===== src/rtl/gpio_bus_arbiter.sv =====
// Two-requester round-robin arbiter in front of a GPIO register bus.
// Each transaction runs IDLE -> ACCESS -> DONE, with illegal offsets blocked before they reach the bus.
module gpio_bus_arbiter #(
  parameter int ADDR_W = 32,
  parameter int DATA_W = 32
) (
  input  logic              clk,
  input  logic              rst_n,
  input  logic              m0_req,
  input  logic              m0_we,
  input  logic [ADDR_W-1:0] m0_addr,
  input  logic [DATA_W-1:0] m0_wdata,
  output logic              m0_gnt,
  output logic              m0_done,
  output logic [DATA_W-1:0] m0_rdata,
  output logic              m0_err,
  input  logic              m1_req,
  input  logic              m1_we,
  input  logic [ADDR_W-1:0] m1_addr,
  input  logic [DATA_W-1:0] m1_wdata,
  output logic              m1_gnt,
  output logic              m1_done,
  output logic [DATA_W-1:0] m1_rdata,
  output logic              m1_err,
  output logic              gpio_cs,
  output logic              gpio_we,
  output logic              gpio_re,
  output logic [ADDR_W-1:0] gpio_addr,
  output logic [DATA_W-1:0] gpio_wdata,
  input  logic [DATA_W-1:0] gpio_rdata
);

  typedef enum logic [1:0] {IDLE, ACCESS, DONE} state_t;

  state_t            state, next_state;
  logic              ptr, owner, lat_we;
  logic [ADDR_W-1:0] lat_addr;
  logic [DATA_W-1:0] lat_wdata, resp;
  logic              any_req, winner, illegal;

  // The pointer only matters when both requesters are high at the same time.
  assign any_req = m0_req | m1_req;
  assign winner  = (m0_req && m1_req) ? ptr : m1_req;
  assign illegal = (lat_addr[3:2] == 2'b11) || (lat_we && (lat_addr[3:2] == 2'b10));

  always_ff @(posedge clk or negedge rst_n) begin
    if (!rst_n) begin
      state     <= IDLE;
      ptr       <= 1'b0;
      owner     <= 1'b0;
      lat_we    <= 1'b0;
      lat_addr  <= '0;
      lat_wdata <= '0;
      resp      <= '0;
    end else begin
      state <= next_state;
      case (state)
        IDLE: begin
          if (any_req) begin
            owner     <= winner;
            lat_we    <= winner ? m1_we    : m0_we;
            lat_addr  <= winner ? m1_addr  : m0_addr;
            lat_wdata <= winner ? m1_wdata : m0_wdata;
          end
        end
        ACCESS: begin
          resp <= (!illegal && !lat_we) ? gpio_rdata : '0;
          ptr  <= ~owner;
        end
        default: ;
      endcase
    end
  end

  always_comb begin
    next_state = state;
    m0_gnt     = 1'b0;
    m1_gnt     = 1'b0;
    m0_done    = 1'b0;
    m1_done    = 1'b0;
    m0_rdata   = '0;
    m1_rdata   = '0;
    m0_err     = 1'b0;
    m1_err     = 1'b0;
    gpio_cs    = 1'b0;
    gpio_we    = 1'b0;
    gpio_re    = 1'b0;
    gpio_addr  = '0;
    gpio_wdata = '0;
    case (state)
      IDLE: begin
        if (any_req) next_state = ACCESS;
      end
      ACCESS: begin
        next_state = DONE;
        m0_gnt     = ~owner;
        m1_gnt     = owner;
        // An illegal access still occupies the slot but never touches the bus.
        if (!illegal) begin
          gpio_cs    = 1'b1;
          gpio_we    = lat_we;
          gpio_re    = ~lat_we;
          gpio_addr  = lat_addr;
          gpio_wdata = lat_wdata;
        end
      end
      DONE: begin
        next_state = IDLE;
        if (owner) begin
          m1_done  = 1'b1;
          m1_rdata = resp;
          m1_err   = illegal;
        end else begin
          m0_done  = 1'b1;
          m0_rdata = resp;
          m0_err   = illegal;
        end
      end
      default: next_state = IDLE;
    endcase
  end

endmodule


===== config.mk =====
export PLATFORM = asap7
export DESIGN_NAME = gpio_bus_arbiter
export DESIGN_NICKNAME = d
export VERILOG_FILES = /design/src/rtl/gpio_bus_arbiter.sv
export SDC_FILE = /design/constraint.sdc
export NUM_CORES = 1
export LEC_CHECK = 0
export BUFFER_PORTS_ARGS = -buffer_cell BUFx2_ASAP7_75t_R
export CAP_MARGIN = 20
export CORE_UTILIZATION = 37
export CORNER = TC
export CTS_CLUSTER_SIZE = 24
export DETAILED_ROUTE_END_ITERATION = 8
export PLACE_DENSITY_LB_ADDON = 0.3
export SYNTH_ARGS = -nofsm -noshare
export SYNTH_HDL_FRONTEND = slang
export SYNTH_SLANG_ARGS = --single-unit

===== constraint.sdc =====
# times in ps, capacitances in fF
create_clock -name clk -period 250 [get_ports clk]
set_input_delay 25 -clock clk [delete_from_list [all_inputs] [get_ports clk]]
set_output_delay 25 -clock clk [all_outputs]
set_load 1 [all_outputs]

===== asap7_excerpts/config.mk =====
# Some lines of asap7/config.mk
# The design's config.mk overrides what is set with ?=.
export DONT_USE_CELLS          = *x1p*_ASAP7* *xp*_ASAP7*
export DONT_USE_CELLS          += SDF* ICG*
export PLACE_DENSITY ?= 0.60
export MIN_ROUTING_LAYER       ?= M2
export MIN_CLK_ROUTING_LAYER   ?= M4
export MAX_ROUTING_LAYER       ?= M7

===== asap7_excerpts/tech.lef =====
# Some lines of asap7/lef/asap7_tech_1x_201209.lef
LAYER M2
  TYPE ROUTING ;
  DIRECTION HORIZONTAL ;
  WIDTH 0.018 ;
  PITCH 0.045 0.036 ;
END M2
LAYER M3
  TYPE ROUTING ;
  DIRECTION VERTICAL ;
  PITCH 0.036 ;
  WIDTH 0.018 ;
END M3
LAYER M4
  TYPE ROUTING ;
  DIRECTION HORIZONTAL ;
  PITCH 0.048 ;
  WIDTH 0.024 ;
END M4
LAYER M5
  TYPE ROUTING ;
  DIRECTION VERTICAL ;
  PITCH 0.048 ;
  WIDTH 0.024 ;
END M5
LAYER M6
  TYPE ROUTING ;
  DIRECTION HORIZONTAL ;
  PITCH 0.064 ;
  WIDTH 0.032 ;
END M6
LAYER M7
  TYPE ROUTING ;
  DIRECTION VERTICAL ;
  PITCH 0.064 ;
  WIDTH 0.032 ;
  TYPE ROUTING ;
  DIRECTION VERTICAL ;
END M7
# Some lines of asap7/lef/asap7sc7p5t_28_R_1x_220121a.lef
SITE asap7sc7p5t
  CLASS CORE ;
  SIZE 0.054 BY 0.270 ;
END asap7sc7p5t

===== asap7_excerpts/setRC.tcl =====
# Some lines of asap7/setRC.tcl
# kohm/um and fF/um, for estimates until the routed wires are extracted.
set_layer_rc -layer M2 -resistance 4.62311E-02 -capacitance 1.84542E-01
set_layer_rc -layer M3 -resistance 3.63251E-02 -capacitance 1.53955E-01
set_layer_rc -layer M4 -resistance 2.03083E-02 -capacitance 1.89434E-01
set_layer_rc -layer M5 -resistance 1.93005E-02 -capacitance 1.71593E-01
set_layer_rc -layer M6 -resistance 1.18619E-02 -capacitance 1.76146E-01
set_layer_rc -layer M7 -resistance 1.25311E-02 -capacitance 1.47030E-01
set_wire_rc -signal -resistance 3.23151E-02 -capacitance 1.73323E-01
set_wire_rc -clock -resistance 5.13971E-02 -capacitance 1.44549E-01

===== asap7_excerpts/cells.lib =====
/* Parts of the Liberty data used for synthesis and timing (excerpt, values as in the source).
   Cells: for some kinds of gate, the type with the most total area after synthesis of run 1. Some
   cells of the worst setup path after synthesis of run 1 are included. Delay tables are given for
   some arcs of that path. Further tables are examples, with their first few index points only. All
   files have the units and conditions of the first. Other cells, attributes and tables are omitted.
   */
/* asap7/lib/NLDM/asap7sc7p5t_AO_RVT_TT_nldm_211120.lib.gz */
library (asap7sc7p5t_AO_RVT_TT_nldm_211120) {
  delay_model : table_lookup;
  capacitive_load_unit (1,ff);
  leakage_power_unit : "1pW";
  time_unit : "1ps";
  voltage_unit : "1V";
  nom_temperature : 25;
  nom_voltage : 0.7;
  operating_conditions (PVT_0P7V_25C) {
    process : 1;
    temperature : 25;
    voltage : 0.7;
  }
  cell (AOI22x1_ASAP7_75t_R) {
    area : 0.1458;
    leakage_power () {
      value : 176.342;
    }
    pin (Y) {
      direction : output;
      function : "(!A1 * !B1) + (!A1 * !B2) + (!A2 * !B1) + (!A2 * !B2)";
      max_capacitance : 46.08;
    }
    pin (A1) {
      direction : input;
      capacitance : 1.07125;
    }
    pin (A2) {
      direction : input;
      capacitance : 1.20547;
    }
    pin (B1) {
      direction : input;
      capacitance : 0.977455;
    }
    pin (B2) {
      direction : input;
      capacitance : 1.12135;
    }
  }
}
/* asap7/lib/NLDM/asap7sc7p5t_OA_RVT_TT_nldm_211120.lib.gz */
library (asap7sc7p5t_OA_RVT_TT_nldm_211120) {
  cell (OA21x2_ASAP7_75t_R) {
    area : 0.10206;
    leakage_power () {
      value : 177.822;
    }
    pin (Y) {
      direction : output;
      function : "(A1 * B) + (A2 * B)";
      max_capacitance : 92.16;
    }
    pin (A1) {
      direction : input;
      capacitance : 0.554684;
    }
    pin (A2) {
      direction : input;
      capacitance : 0.584891;
    }
    pin (B) {
      direction : input;
      capacitance : 0.572654;
    }
  }
}
/* asap7/lib/NLDM/asap7sc7p5t_SEQ_RVT_TT_nldm_220123.lib */
library (asap7sc7p5t_SEQ_RVT_TT_nldm_220123) {
  lu_table_template (delay_template_7x7) {
    variable_1 : input_net_transition;
    variable_2 : total_output_net_capacitance;
  }
  power_lut_template (passive_power_template_7x1) {
    variable_1 : input_transition_time;
  }
  cell (DFFASRHQNx1_ASAP7_75t_R) {
    area : 0.37908;
    leakage_power () {
      value : 288.555;
    }
    pin (QN) {
      direction : output;
      function : "IQN";
      max_capacitance : 46.08;
      timing () {
        related_pin : "CLK";
        timing_sense : non_unate;
        timing_type : rising_edge;
        cell_fall (delay_template_7x7) {
          index_1 ("5, 10, 20, 40, 80, 160, 320");
          index_2 ("0.72, 1.44, 2.88, 5.76, 11.52, 23.04, 46.08");
          values ( \
            "52.3163, 58.133, 67.2161, 80.6453, 102.26, 141.037, 216.121", \
            "54.0278, 59.8579, 68.9454, 82.3745, 103.994, 142.767, 217.848", \
            "57.3852, 63.2169, 72.3062, 85.7377, 107.359, 146.133, 221.215", \
            "63.0432, 68.8819, 77.9739, 91.4094, 113.046, 151.79, 226.828", \
            "71.2421, 77.1001, 86.1947, 99.6339, 121.274, 160.028, 235.072", \
            "82.509, 88.3227, 97.4044, 110.844, 132.466, 171.227, 246.26", \
            "97.6352, 103.419, 112.47, 125.896, 147.549, 186.348, 261.403" \
          );
        }
      }
    }
    pin (CLK) {
      direction : input;
      capacitance : 0.462899;
      internal_power () {
        when : "(!D * !RESETN * !SETN * !QN)";
        rise_power (passive_power_template_7x1) {
          index_1 ("5, 10");
          values ( \
            "0.267014, 0.264108" \
          );
        }
      }
    }
    pin (D) {
      direction : input;
      capacitance : 0.561679;
    }
    pin (RESETN) {
      direction : input;
      capacitance : 0.73979;
    }
    pin (SETN) {
      direction : input;
      capacitance : 1.07945;
    }
    ff (IQN,IQNN) {
      clear : "!SETN";
      clocked_on : "CLK";
      next_state : "!D";
      preset : "!RESETN";
    }
  }
}
/* asap7/lib/NLDM/asap7sc7p5t_SIMPLE_RVT_TT_nldm_211120.lib.gz */
library (asap7sc7p5t_SIMPLE_RVT_TT_nldm_211120) {
  lu_table_template (delay_template_7x7_x1) {
    variable_1 : input_net_transition;
    variable_2 : total_output_net_capacitance;
  }
  cell (NAND2x1_ASAP7_75t_R) {
    area : 0.08748;
    leakage_power () {
      value : 91.2355;
    }
    pin (Y) {
      direction : output;
      function : "(!A) + (!B)";
      max_capacitance : 46.08;
    }
    pin (A) {
      direction : input;
      capacitance : 0.990183;
    }
    pin (B) {
      direction : input;
      capacitance : 0.990331;
    }
  }
  cell (NOR2x1_ASAP7_75t_R) {
    area : 0.08748;
    leakage_power () {
      value : 82.0628;
    }
    pin (Y) {
      direction : output;
      function : "(!A * !B)";
      max_capacitance : 46.08;
      timing () {
        related_pin : "B";
        timing_sense : negative_unate;
        timing_type : combinational;
        cell_fall (delay_template_7x7_x1) {
          index_1 ("5, 10, 20, 40, 80, 160, 320");
          index_2 ("0.72, 1.44, 2.88, 5.76, 11.52, 23.04, 46.08");
          values ( \
            "7.43746, 9.9339, 14.7059, 24.0768, 42.7838, 80.1094, 154.764", \
            "9.06089, 11.5417, 16.4448, 25.7787, 44.5342, 81.8424, 156.466", \
            "11.6821, 14.8341, 19.867, 29.299, 48.0189, 85.2409, 159.968", \
            "15.2783, 19.5744, 26.2043, 36.3938, 55.0684, 92.5107, 166.811", \
            "20.1884, 25.9605, 35.1044, 48.7026, 69.7167, 107.044, 181.205", \
            "26.9752, 34.8514, 47.2917, 66.0905, 94.0984, 135.964, 210.14", \
            "36.3657, 47.0843, 63.6853, 89.4632, 127.108, 184.665, 268.804" \
          );
        }
      }
    }
    pin (A) {
      direction : input;
      capacitance : 1.00136;
    }
    pin (B) {
      direction : input;
      capacitance : 1.01718;
    }
  }
}

### Yosys cells after proc, flatten, opt, wreduce, memory -nomap -nowiden

Index checks and enable logic that the tools add are counted.

| storage, ports and cells | value |
|---|---|
| flip-flop bits (word level) | 101 |
| bits in latches | 0 |
| bits in writable memories | 0 |
| bits in read-only memories | 0 |
| input port bits | 166 |
| output and inout bits | 137 |
| word-level logic and storage cells | 54 |
| memories | 0 |

| cells by class | value |
|---|---|
| add/subtract/negate cells | 0 |
| multipliers | 0 |
| divide/modulo/power cells | 0 |
| magnitude comparators | 0 |
| equality and inequality tests | 5 |
| shift-type cells | 0 |
| muxes and demuxes | 31 |
| bitwise gates (word level) | 3 |
| reductions and logical operators | 8 |

Operators with widths:

| cell | count |
|---|---|
| $mux W32 | 11 |
| $mux W1 | 18 |
| $eq A2 B2 Y1 const B | 3 |
| $pmux W2 S2 | 1 |
| $logic_and A1 B1 Y1 | 3 |
| $eq A2 B1 Y1 const B | 1 |
| $logic_not A1 Y1 | 2 |
| $logic_not A2 Y1 | 1 |
| $mux W2 | 1 |
| $ne A2 B2 Y1 const B | 1 |
| $not A1 Y1 | 2 |
| $reduce_and A2 Y1 | 1 |
| $logic_or A1 B1 Y1 | 1 |
| $or A1 B1 Y1 | 1 |

### Logic depth before layout (Yosys ltp)

Gate-level depths: netlist of run 1.

| depth | value |
|---|---|
| depth after elaboration | 6 |
| gate-level depth with buffers | 8 |
| gate-level depth less buffers | 5 |

### Least setup slack after synthesis of run 1

OpenSTA, ideal clock, no wires.

| timing | value |
|---|---|
| path kind | register to output |
| start point | register lat_addr[2] |
| end point | output port gpio_addr[0] |
| arrival | 216.7 ps |
| data required time | 225.0 ps |
| slack | 8.3 ps |
| stages on the path, launching flop included | 6 |
| path buffers | 2 |
| cell sequence | DFFASRHQNx1 > AO21x1 > NAND3x1 > BUFx3 > BUFx3 > NOR2x1 |

| between the ends | value |
|---|---|
| longest elaborated chain between the ends | 5 |
| elaborated cells on any way between the ends | 6 |

Ends and longest elaborated chain:

| what | RTL line | RTL |
|---|---|---|
| start: declaration | 37 | `logic [ADDR_W-1:0] lat_addr;` |
| start signal: assignment | 62 | `lat_addr <= winner ? m1_addr : m0_addr;` |
| $eq A2 B2 Y1 | 44 | `assign illegal = (lat_addr[3:2] == 2'b11) \|\| (lat_we && (lat_addr[3:2] == 2'b10));` |
| $logic_and A1 B1 Y1 | 44 |  |
| $logic_or A1 B1 Y1 * | 44 |  |
| $mux W32 * | 99 | `if (!illegal) begin` |
| $mux W32 * | 90 | `case (state)` |
| end: declaration | 28 | `output logic [ADDR_W-1:0] gpio_addr,` |

Mark *: on every way between the ends. The rest lies on a longest branch, timed or not.

### Worst setup path after layout of run 1

| timing | value |
|---|---|
| start point | register state[0] |
| end point | output port m0_rdata[24] |

| between the ends | value |
|---|---|
| longest elaborated chain between the ends | 2 |

Ends and longest elaborated chain:

| what | RTL line | RTL |
|---|---|---|
| start: declaration | 35 | `state_t state, next_state;` |
| start signal: assignment | 56 | `state <= next_state;` |
| $eq A2 B2 Y1 | 90 |  |
| $mux W32 | 90 |  |
| end: declaration | 15 | `output logic [DATA_W-1:0] m0_rdata,` |

Every way passes these cells.

### Cells and area after synthesis of run 1, for the excerpt's cell types

Cells by type:

| library cell | count | area (sq um) |
|---|---|---|
| DFFASRHQNx1 | 101 | 38.287 |
| NOR2x1 | 131 | 11.460 |
| AOI22x1 | 65 | 9.477 |
| OA21x2 | 65 | 6.634 |
| NAND2x1 | 67 | 5.861 |
| types not in the excerpt (18) | 281 | 21.228 |
| all cells | 710 | 92.948 |

### Slew, load and delay along the worst setup path after synthesis of run 1

OpenSTA, ideal clock, no wires.

| start of the path | value |
|---|---|
| path kind | register to output |
| clock arrival at the launching flip-flop | 0.0 ps |

Arc by arc:

| library cell | timing arc | edges | slew at the input (ps) | output load (fF) | arc delay (ps) | output arrival (ps) |
|---|---|---|---|---|---|---|
| DFFASRHQNx1 | CLK->QN | rise->fall | 0.0 | 3.11 | 66.6 | 66.6 |
| AO21x1 | A1->Y | fall->fall | 39.6 | 3.18 | 39.3 | 105.9 |
| NAND3x1 | C->Y | fall->rise | 26.1 | 1.70 | 26.0 | 131.9 |
| BUFx3 | A->Y | rise->rise | 30.1 | 8.62 | 33.6 | 165.4 |
| BUFx3 | A->Y | rise->rise | 29.5 | 10.17 | 35.5 | 201.0 |
| NOR2x1 | B->Y | rise->fall | 33.9 | 1.00 | 15.7 | 216.7 |

| end of the path | value |
|---|---|
| arrival | 216.7 ps |
| data required time | 225.0 ps |
| slack | 8.3 ps |

==> summary.txt, run 1 <==
Status
  – Outcome: complete, but fails checks
  – Failing checks: negative setup slack

Min path
  – Worst Hold Class: in2reg

STA
  – Final setup margin: -62.28 ps
  – Fmax: 3202 MHz
  – Final-report max-slew violation count: 0
  – Hold Fails Final Rpt: 0
  – Post-route minimum period: 312.3 ps
  – Layout Skew: 5.260 ps
  – Finish-stage setup viols: 219
  – Setup TNS: -9466 ps
  – Minimum hold slack: 3.201 ps
  – Final worst-path cycle share: 124.9%
  – Max-Slew Margin vs Limit: 51.72%
  – RSZ-0062 raised after global routing: true
  – Slew @ Worst Pin: 154.5 ps

Logic synthesis
  – Yosys warns: 1
  – Flops & latches, synth: 101
  – Synthesized instance count: 710
  – Yosys cell types: 23
  – Sequential fraction of the synthesis area: 41.19%
  – Post-synthesis instance area: 92.95 sq um
  – Syn Area/Cell: 0.1309 sq um

Cells and area
  – Fill cells: 1,136
  – Area of the multi-input gates: 48.49 sq um
  – Reg area: 38.29 sq um
  – Fin area: 158.5 sq um
  – Final net count: 1,583
  – Antenna diodes: 0
  – P&R area growth vs syn: 70.51%
  – Layout cell share with drive strength beyond 1: 57.38%
  – Final Non-Filler Cells: 1,538

Route
  – DR DRC count: 0
  – Routed WL per cell: 2.096 um
  – DRT Pass-1 Iters: 4
  – Iter 0 DRT Violations: 136
  – Drt via density: 6.333
  – Antenna-violating nets left: 0
  – Total number of vias: 9,740
  – Final WL: 3224 um

Floorplan
  – Core area: 247.8 sq um
  – Initial core utilization: 37.51%
  – I/O Pins: 303
  – Die height: 17.85 um
  – Die X: 17.85 um
  – Full die area: 318.6 sq um
  – # rows: 58

Clocking
  – Clock sink count: 101
  – CTS tree: built
  – Reg clk slew, reported paths: 33 ps
  – Number of CTS-inserted buffers: 9
  – Clock buffer depth: 2
  – Worst-Skew Late Latency: 68 ps
  – Root buffer cell: BUFx4
  – H-tree levels: 3

Global routing
  – Total grt overflow: 0
  – Largest net degree at the start of global routing: 76
  – All-Layer GR Usage: 10.75%
  – Vias in the first global route: 8,895
  – Global-route wire length before repair: 4479 um

Placed design
  – Placed inst area: 121.5 sq um
  – Worst slack, placed: 2.707 ps
  – Post-Place Cells: 1,192
  – IO Port Bufs: 302
  – Routability cong.: 0.5431
  – Dpl hpwl: 1865 um

Worst setup path
  – Worst endpoint data arrival time: 287 ps
  – CP required: 225 ps
  – Startpoint types: flip-flop
  – Setup crit end kind: output port
  – Kind of critical path: reg2out
  – Worst-path maximum fanout: 6

Pwr
  – VDD IR max: 7.971 mV
  – Leak: 137.4 nW
  – P per Cell Area: 21,640 mW/mm^2

Run
  – Max-Cap Viols: 0
## Yosys cell counts, drive strengths merged
cell	n	area, sq um
BUF	65	5.365
AND4	1	0.1021
AND3	3	0.2624
OR3	2	0.1750
TIEHI	1	0.04374
OR2	1	0.08748
AOI22	65	9.477
AO21	67	5.861
NOR2	131	11.46
AO22	32	4.199
AND2	2	0.1750
AOI21	1	0.1166
INV	104	4.564
OAI21	1	0.1166
DFFASRHQN	101	38.29
NAND3	1	0.1604
OA21	65	6.634
NAND2	67	5.861
## logic make-up (layout without fill, tap and decap cells)
group | Yosys count | in the layout | share of synthesized area, %
compound gates | 231 | 231 | 28.41
other cells | 1 | 101 | 0.04706
buf+inv | 169 | 781 | 10.68
simple gates | 208 | 208 | 19.67
flops | 101 | 101 | 41.19
## metal layers
metal  vias up  routed length, um  track usage [%]
M7           -                  0                0
M6           0                  0                0
M5           0                133            3.385
M4         156                399            3.932
M3         826               1626            21.93
M2        5147               1064            23.49
M1        3611                  -                -
## critical path: stages (launching register included)
cell and delay (ps):
DFFASRHQNx1 68, INVx2 19, OR3x2 49, BUFx3 28, BUFx12f 20, NOR2x2 11, BUFx3 19
## per-stage QoR
stage / util [%] / power (W)
2_1_floorplan: - / 0.002125
3_3_place_gp: 49.02 / 0.002469
3_5_place_dp: 49.02 / 0.002481
4_1_cts: 58.57 / 0.002968
5_1_grt: 63.96 / 0.003535
6_report: 63.96 / 0.003430
## power breakdown
group          switching [W]  leakage [nW]  internal, W  total (W)
sequential          0.000311          17.6     0.000838    0.00115
combinational       0.000925           118      0.00108    0.00200
clock               0.000191          2.15    0.0000867   0.000278
## registers in the layout, summed over array words and instances (netlist names)
| signal | flops |
|---|---|
| lat_addr | 32 |
| lat_wdata | 32 |
| resp | 32 |
| state | 2 |
| lat_we | 1 |
| owner | 1 |
| ptr | 1 |
## placed cells by master (no fill, tap or decap), drive strengths merged
| cell | count |
|---|---|
| AND3 | 3 |
| AO21 | 67 |
| AND4 | 1 |
| CKINVDC | 1 |
| OA21 | 65 |
| AND2 | 2 |
| NAND2 | 67 |
| AOI22 | 65 |
| OR3 | 2 |
| OR2 | 1 |
| AOI21 | 1 |
| NAND3 | 1 |
| TIEHI | 101 |
| DFFASRHQN | 101 |
| OAI21 | 1 |
| NOR2 | 131 |
| AO22 | 32 |
| INV | 111 |
| BUF | 669 |
## area by class of cell
class	count	share of cell area, %
timing repair buffer	660	36.11
multi-input combinational	439	30.60
timing repair inverter	1	0.04600
clock inverter	7	0.6532
sequential	101	24.16
inverter	104	2.935
clock buffer	9	0.5796
tap	116	2.134
tie	101	2.787
## path summary, 6_finish.rpt
| check | cells past startpoint | end | slack [ps] | from |
|---|---|---|---|---|
| worst max register to register | 9 | lat_wdata[16]$_DFFE_PN0P_ | -39 | state[1]$_DFFE_PN0P_ |
| worst min-delay path | 5 | lat_addr[18]$_DFFE_PN0P_ | 3 | m0_addr[18] |
| min in group asynchronous | 4 | lat_wdata[16]$_DFFE_PN0P_ | 5 | rst_n |
| max in group asynchronous | 4 | lat_we$_DFFE_PN0P_ | 182 | rst_n |
| worst min register to register | 1 | lat_addr[31]$_DFFE_PN0P_ | 57 | lat_addr[31]$_DFFE_PN0P_ |
| worst max-delay path | 6 | m0_rdata[24] | -62 | state[0]$_DFFE_PN0P_ |
## repair_timing
item,CTS,global route
gates resized for setup,62,206
gates cloned,9,22
setup endpoints to repair,137,235
pin swaps,4,15
setup buffers,7,17
hold buffers,246,31
hold endpoints to repair,125,30
(Power assumes the default switching activity.)
==> inputs of run 2 (changes only) <==
--- a/config.mk
+++ b/config.mk
@@ -12,6 +12,7 @@
 export CTS_CLUSTER_SIZE = 24
 export DETAILED_ROUTE_END_ITERATION = 8
 export PLACE_DENSITY_LB_ADDON = 0.3
+export REMOVE_ABC_BUFFERS = 1
 export SYNTH_ARGS = -nofsm -noshare
 export SYNTH_HDL_FRONTEND = slang
 export SYNTH_SLANG_ARGS = --single-unit
==> constraint.sdc (replaced) <==
# times in ps, capacitances in fF
create_clock -name clk -period 250 [get_ports clk]
set_input_delay 50 -clock clk [delete_from_list [all_inputs] [get_ports clk]]
set_output_delay 50 -clock clk [all_outputs]
set_load 1 [all_outputs]
==> run 2 against run 1 <==
The flow still finishes with violations (negative setup slack). Routed wire length decreased by 11%. Total power decreased by 1.1%. Cell count decreased by 15%. Setup slack got worse by 16 ps. Clock-buffer cell count increased by 3. Worst hold slack improved by 2.8 ps. Register-to-register slack got worse by 6 ps. Critical endpoint is now m0_rdata[28]. Largest power group unchanged.
==> summary.txt, run 2 (same netlist as run 1, synthesis figures left out) <==
Status
  – Outcome: complete, but fails checks
  – Failing checks: negative setup slack

Cells and area
  – Final net count: 1,346
  – P&R area growth vs syn: 52.02%
  – Final Non-Filler Cells: 1,301
  – Fill cells: 1,315
  – Most common cell after layout, fill and taps aside: BUFx2
  – Most frequent cells in the layout: BUFx2 (225), BUFx3 (133), DFFASRHQNx1 (101), TIEHIx1 (101), INVx1 (99)
  – Antenna diodes: 0
  – Largest regs: lat_addr (32), lat_wdata (32), resp (32)
  – Layout cell share with drive strength beyond 1: 48.19%

Min path
  – Worst Hold Class: in2async

Placed design
  – IO Port Bufs: 302
  – Routability cong.: 0.5638
  – Post-Place Cells: 1,205
  – Dpl hpwl: 1947 um

Floorplan
  – Die X: 17.85 um
  – I/O Pins: 303
  – Full die area: 318.6 sq um
  – # rows: 58
  – Die height: 17.85 um
  – Initial core utilization: 37.51%
  – Core area: 247.8 sq um

Global routing
  – Global-route wire length before repair: 4249 um
  – Largest net degree at the start of global routing: 36
  – Total grt overflow: 0
  – All-Layer GR Usage: 10.51%
  – Vias in the first global route: 7,741

Worst setup path
  – Worst endpoint data arrival time: 279 ps
  – Crit path cell chain: INVx2, OR3x2, BUFx10, NOR2x1, BUFx2
  – Crit path buf inv count: 3
  – Setup crit end kind: output port
  – Worst R2R Path Depth: 10
  – RR Startpoint: state[1]$_DFFE_PN0P_
  – Startpoint types: flip-flop
  – CP required: 200 ps
  – Kind of critical path: reg2out
  – Worst-path maximum fanout: 7
  – R2r endpoint: lat_wdata[18]$_DFFE_PN0P_
  – Worst setup startpoint: state[0]$_DFFE_PN0P_
  – R2r setup slk: -45 ps
  – CP max stage delay: 69 ps
  – Crit-path slowest cell: DFFASRHQNx1
  – Cell family with most CP delay: buffers and inverters

STA
  – Final setup margin: -78.69 ps
  – Slew @ Worst Pin: 128.5 ps
  – Max-Slew Margin vs Limit: 59.84%
  – Layout Skew: 4.845 ps
  – Fmax: 3042 MHz
  – Minimum hold slack: 5.978 ps
  – RSZ-0062 raised after global routing: true
  – Final-report max-slew violation count: 0
  – Finish-stage setup viols: 217
  – Final worst-path cycle share: 131.5%
  – Post-route minimum period: 328.7 ps
  – Hold Fails Final Rpt: 0

Route
  – Antenna-violating nets left: 0
  – Iter 0 DRT Violations: 170
  – Final WL: 2878 um
  – Routed WL per cell: 2.212 um
  – DR DRC count: 0
  – DRT Pass-1 Iters: 3
  – Total number of vias: 8,406
  – Drt via density: 6.461

Clocking
  – Root buffer cell: BUFx4
  – Clock buffer depth: 2
  – Clock sink count: 101
  – H-tree levels: 3
  – Worst-Skew Late Latency: 67 ps
  – Reg clk slew, reported paths: 32 ps
  – CTS tree: built
  – Number of CTS-inserted buffers: 9

Pwr
  – VDD IR max: 9.130 mV
  – P per Cell Area: 24,000 mW/mm^2
  – Leak: 122.3 nW

Run
  – Max-Cap Viols: 0
## run 2: cell type report
type                            count  area [sq um]  share of cell area, %
Clock buffer                       12         1.268                 0.8977
Clock inverter                      4        0.3791                 0.2683
Inverter                          104         4.651                  3.292
Multi-Input combinational cell    439         47.98                  33.96
Sequential cell                   101         38.29                  27.10
Tap cell                          116         3.383                  2.394
Tie cell                          101         4.418                  3.127
Timing Repair Buffer              423         40.87                  28.92
Timing Repair inverter              1       0.05832                0.04128
## run 2: report_power, final
part	internal [W]	switching, W
Clock	0.0000988	0.000167
Combinational	0.00108	0.000905
Sequential	0.000838	0.000298
## run 2: timing repair
action                     CTS  global route
gates cloned                20             7
setup endpoints to repair  189           235
hold endpoints to repair    62             0
setup buffers               15             9
resized for setup          196            82
pin swaps                    8             5
hold buffers                33             0
## run 2: worst max-delay path by stage
stage                                           end  slack (ps)  depth (start not counted)
after floorplan           lat_wdata[18]$_DFFE_PN0P_        -481                          4
after global placement                gpio_addr[20]          -7                          5
after detailed placement              gpio_addr[31]          -9                          5
after CTS                              m1_rdata[17]         -77                          5
after global routing                   m1_rdata[17]         -91                          5
final                                  m0_rdata[28]         -79                          5
## run 2: layer usage
metal	track usage [%]	wire length (um)	up-vias
M1	-	-	3137
M2	24.38	1067	4473
M3	18.24	1226	667
M4	5.941	443	127
M5	3.876	140	2
M6	0	0	0
M7	0	0	-
## run 2: through the flow
stage / setup WS (ps) / utilization, % / power (W) / setup TNS [ps] / cell area (sq um)
after floorplan: -480.8 / - / 0.002110 / -54074 / 91.96
after global placement: -6.729 / 49.38 / 0.002489 / -178.8 / 122.4
after detailed placement: -9.462 / 49.38 / 0.002497 / -256.7 / 122.4
after CTS: -76.53 / 55.24 / 0.003221 / -10879 / 136.9
after global routing: -90.60 / 57.03 / 0.003507 / -14483 / 141.3
final: -78.69 / 57.03 / 0.003391 / -12258 / 141.3
==> inputs of run 3 (changes only) <==
--- a/config.mk
+++ b/config.mk
@@ -5,12 +5,12 @@
 export SDC_FILE = /design/constraint.sdc
 export NUM_CORES = 1
 export LEC_CHECK = 0
-export BUFFER_PORTS_ARGS = -buffer_cell BUFx2_ASAP7_75t_R
 export CAP_MARGIN = 20
 export CORE_UTILIZATION = 37
 export CORNER = TC
 export CTS_CLUSTER_SIZE = 24
 export DETAILED_ROUTE_END_ITERATION = 8
+export DONT_BUFFER_PORTS = 1
 export PLACE_DENSITY_LB_ADDON = 0.3
 export REMOVE_ABC_BUFFERS = 1
 export SYNTH_ARGS = -nofsm -noshare
==> run 3 against run 2 <==
The flow still finishes with violations (negative setup slack). Combinational power down 6%. Clock power about the same. Global-route usage down 0.58 points. Register-to-register slack better by 21 ps. Critical path type unchanged. Largest cell class unchanged.
==> summary.txt, run 3 (same netlist as run 1, synthesis figures left out) <==
Status
  – Outcome: complete, but fails checks
  – Failing checks: negative setup slack

Worst setup path
  – Worst-path maximum fanout: 10
  – CP required: 200 ps
  – Crit-path slowest cell: DFFASRHQNx1
  – CP max stage delay: 64 ps
  – Worst endpoint data arrival time: 276 ps
  – Worst path most repeated cell: BUFx6f
  – Setup crit end kind: output port
  – Crit path cell chain: BUFx3, BUFx6f, OR3x2, BUFx6f, NOR2x1
  – Startpoint types: flip-flop
  – Kind of critical path: reg2out

Global routing
  – Global-route wire length before repair: 4070 um
  – Largest net degree at the start of global routing: 133
  – Total grt overflow: 0
  – All-Layer GR Usage: 9.929%
  – Vias in the first global route: 7,196

Cells and area
  – Most frequent cells in the layout: BUFx2 (194), NOR2x2 (114), DFFASRHQNx1 (101), TIEHIx1 (101), INVx1 (100)
  – Antenna diodes: 0
  – Fill cells: 1,114
  – Largest regs: lat_addr (32), lat_wdata (32), resp (32)
  – Final Non-Filler Cells: 1,150
  – Layout cell share with drive strength beyond 1: 49.71%
  – P&R area growth vs syn: 41.47%
  – Final net count: 1,195
  – Most common cell after layout, fill and taps aside: BUFx2

Floorplan
  – Core area: 247.8 sq um
  – Die X: 17.85 um
  – Die height: 17.85 um
  – # rows: 58
  – Initial core utilization: 37.51%
  – Full die area: 318.6 sq um
  – I/O Pins: 303

Route
  – M4 wire length: 416 um
  – DR DRC count: 0
  – M2 WL: 1040 um
  – Antenna-violating nets left: 0
  – DRT Pass-1 Iters: 4
  – Routed WL per cell: 2.524 um
  – Drt via density: 6.973
  – Iter 0 DRT Violations: 175
  – Total number of vias: 8,019
  – M3 wire length: 1334 um
  – Final WL: 2903 um

Clocking
  – Clock buffer depth: 2
  – Reg clk slew, reported paths: 34 ps
  – Number of CTS-inserted buffers: 9
  – Clock sink count: 101
  – Worst-Skew Late Latency: 66 ps
  – H-tree levels: 3
  – CTS tree: built
  – Root buffer cell: BUFx4

STA
  – Layout Skew: 5.219 ps
  – Minimum hold slack: 2.131 ps
  – Final-report max-slew violation count: 0
  – Slew @ Worst Pin: 190.6 ps
  – Final setup margin: -75.92 ps
  – Max-Slew Margin vs Limit: 40.45%
  – RSZ-0062 raised after global routing: true
  – Hold Fails Final Rpt: 0
  – Post-route minimum period: 325.9 ps
  – Finish-stage setup viols: 169
  – Fmax: 3068 MHz
  – Final worst-path cycle share: 130.4%

Pwr
  – Switching share of total power: 43.23%
  – Comb power frac: 56.2%
  – Leak: 102.7 nW
  – Switching pwr: 0.001444 W
  – Seq pwr share: 35.9%
  – Final Power: 0.003339 W
  – P per Cell Area: 25,400 mW/mm^2
  – VDD IR max: 9.912 mV
  – Internal power: 0.001896 W
  – Clock share of power: 7.9%

Placed design
  – Dpl hpwl: 1672 um
  – Post-Place Cells: 888
  – IO Port Bufs: 0
  – Routability cong.: 0.5556

Min path
  – Worst Hold Class: in2reg

Run
  – Max-Cap Viols: 0
==> run 3: cell count changes in the layout (fill, tap and decap cells not counted), sizes merged <==
cell / before / now
BUF: 435 / 285
INV: 109 / 108
==> run 3: cell type report <==
type	instances	area [sq um]	area share, %
multi-input cells	439	52.07	39.59
flip-flops and latches	101	38.29	29.12
repair buffers	273	27.06	20.58
inverters	104	4.651	3.537
tie cells	101	4.418	3.360
well taps	116	3.383	2.572
clock buffers	12	1.239	0.9425
clock inverters	4	0.3937	0.2994
==> run 3: final timing paths <==
check                                               from                        end  slack (ps)  cells past startpoint
worst max-delay path                state[1]$_DFFE_PN0P_                     m0_err         -76                      5
worst min-delay path                              m1_req   lat_addr[10]$_DFFE_PN0P_           2                      3
worst max register to register      state[0]$_DFFE_PN0P_        resp[5]$_DFFE_PN0P_         -24                      8
worst min register to register  lat_addr[31]$_DFFE_PN0P_   lat_addr[31]$_DFFE_PN0P_          63                      1
max in group asynchronous                          rst_n  lat_wdata[13]$_DFFE_PN0P_         183                      2
min in group asynchronous                          rst_n       resp[12]$_DFFE_PN0P_           7                      2
==> run 3: stage by stage <==
step | util, % | worst slack (ps) | setup TNS, ps | cell area (sq um)
after global routing | 53.07 | -87.91 | -11598 | 131.5
after global placement | 39.97 | -0.6042 | -3.168 | 99.04
after CTS | 51.13 | -76.44 | -9797 | 126.7
after detailed placement | 39.97 | -5.521 | -71.84 | 99.04
after floorplan | - | -480.8 | -54074 | 91.96
final | 53.07 | -75.92 | -9594 | 131.5
==> run 3: critical path, delay by kind of cell, from the launching register on <==
kind                   cells  cell delay (ps)
and+or+nand+nor            2               67
buffers and inverters      3               77
DFF                        1               64
==> run 3: power groups by stage <==
stage	clock, W	sequential, W	combinational (W)
after floorplan	0	0.00108	0.00103
after global placement	0	0.00111	0.00116
after detailed placement	0	0.00111	0.00118
after CTS	0.000268	0.00118	0.00170
after global routing	0.000281	0.00121	0.00195
final	0.000263	0.00120	0.00188
==> run 3: routing by layer <==
layer  part of all wire, %  GRT usage [%]
M5                     3.8          2.844
M2                      36          23.62
M3                      46          17.70
M7                       0              0
M4                      14          5.162
M6                       0              0
==> run 3: timing repair <==
item	CTS	global route
pin swaps	5	8
hold buffers	187	20
setup endpoints to repair	136	214
setup buffers	11	9
hold endpoints to repair	198	20
gates cloned	17	8
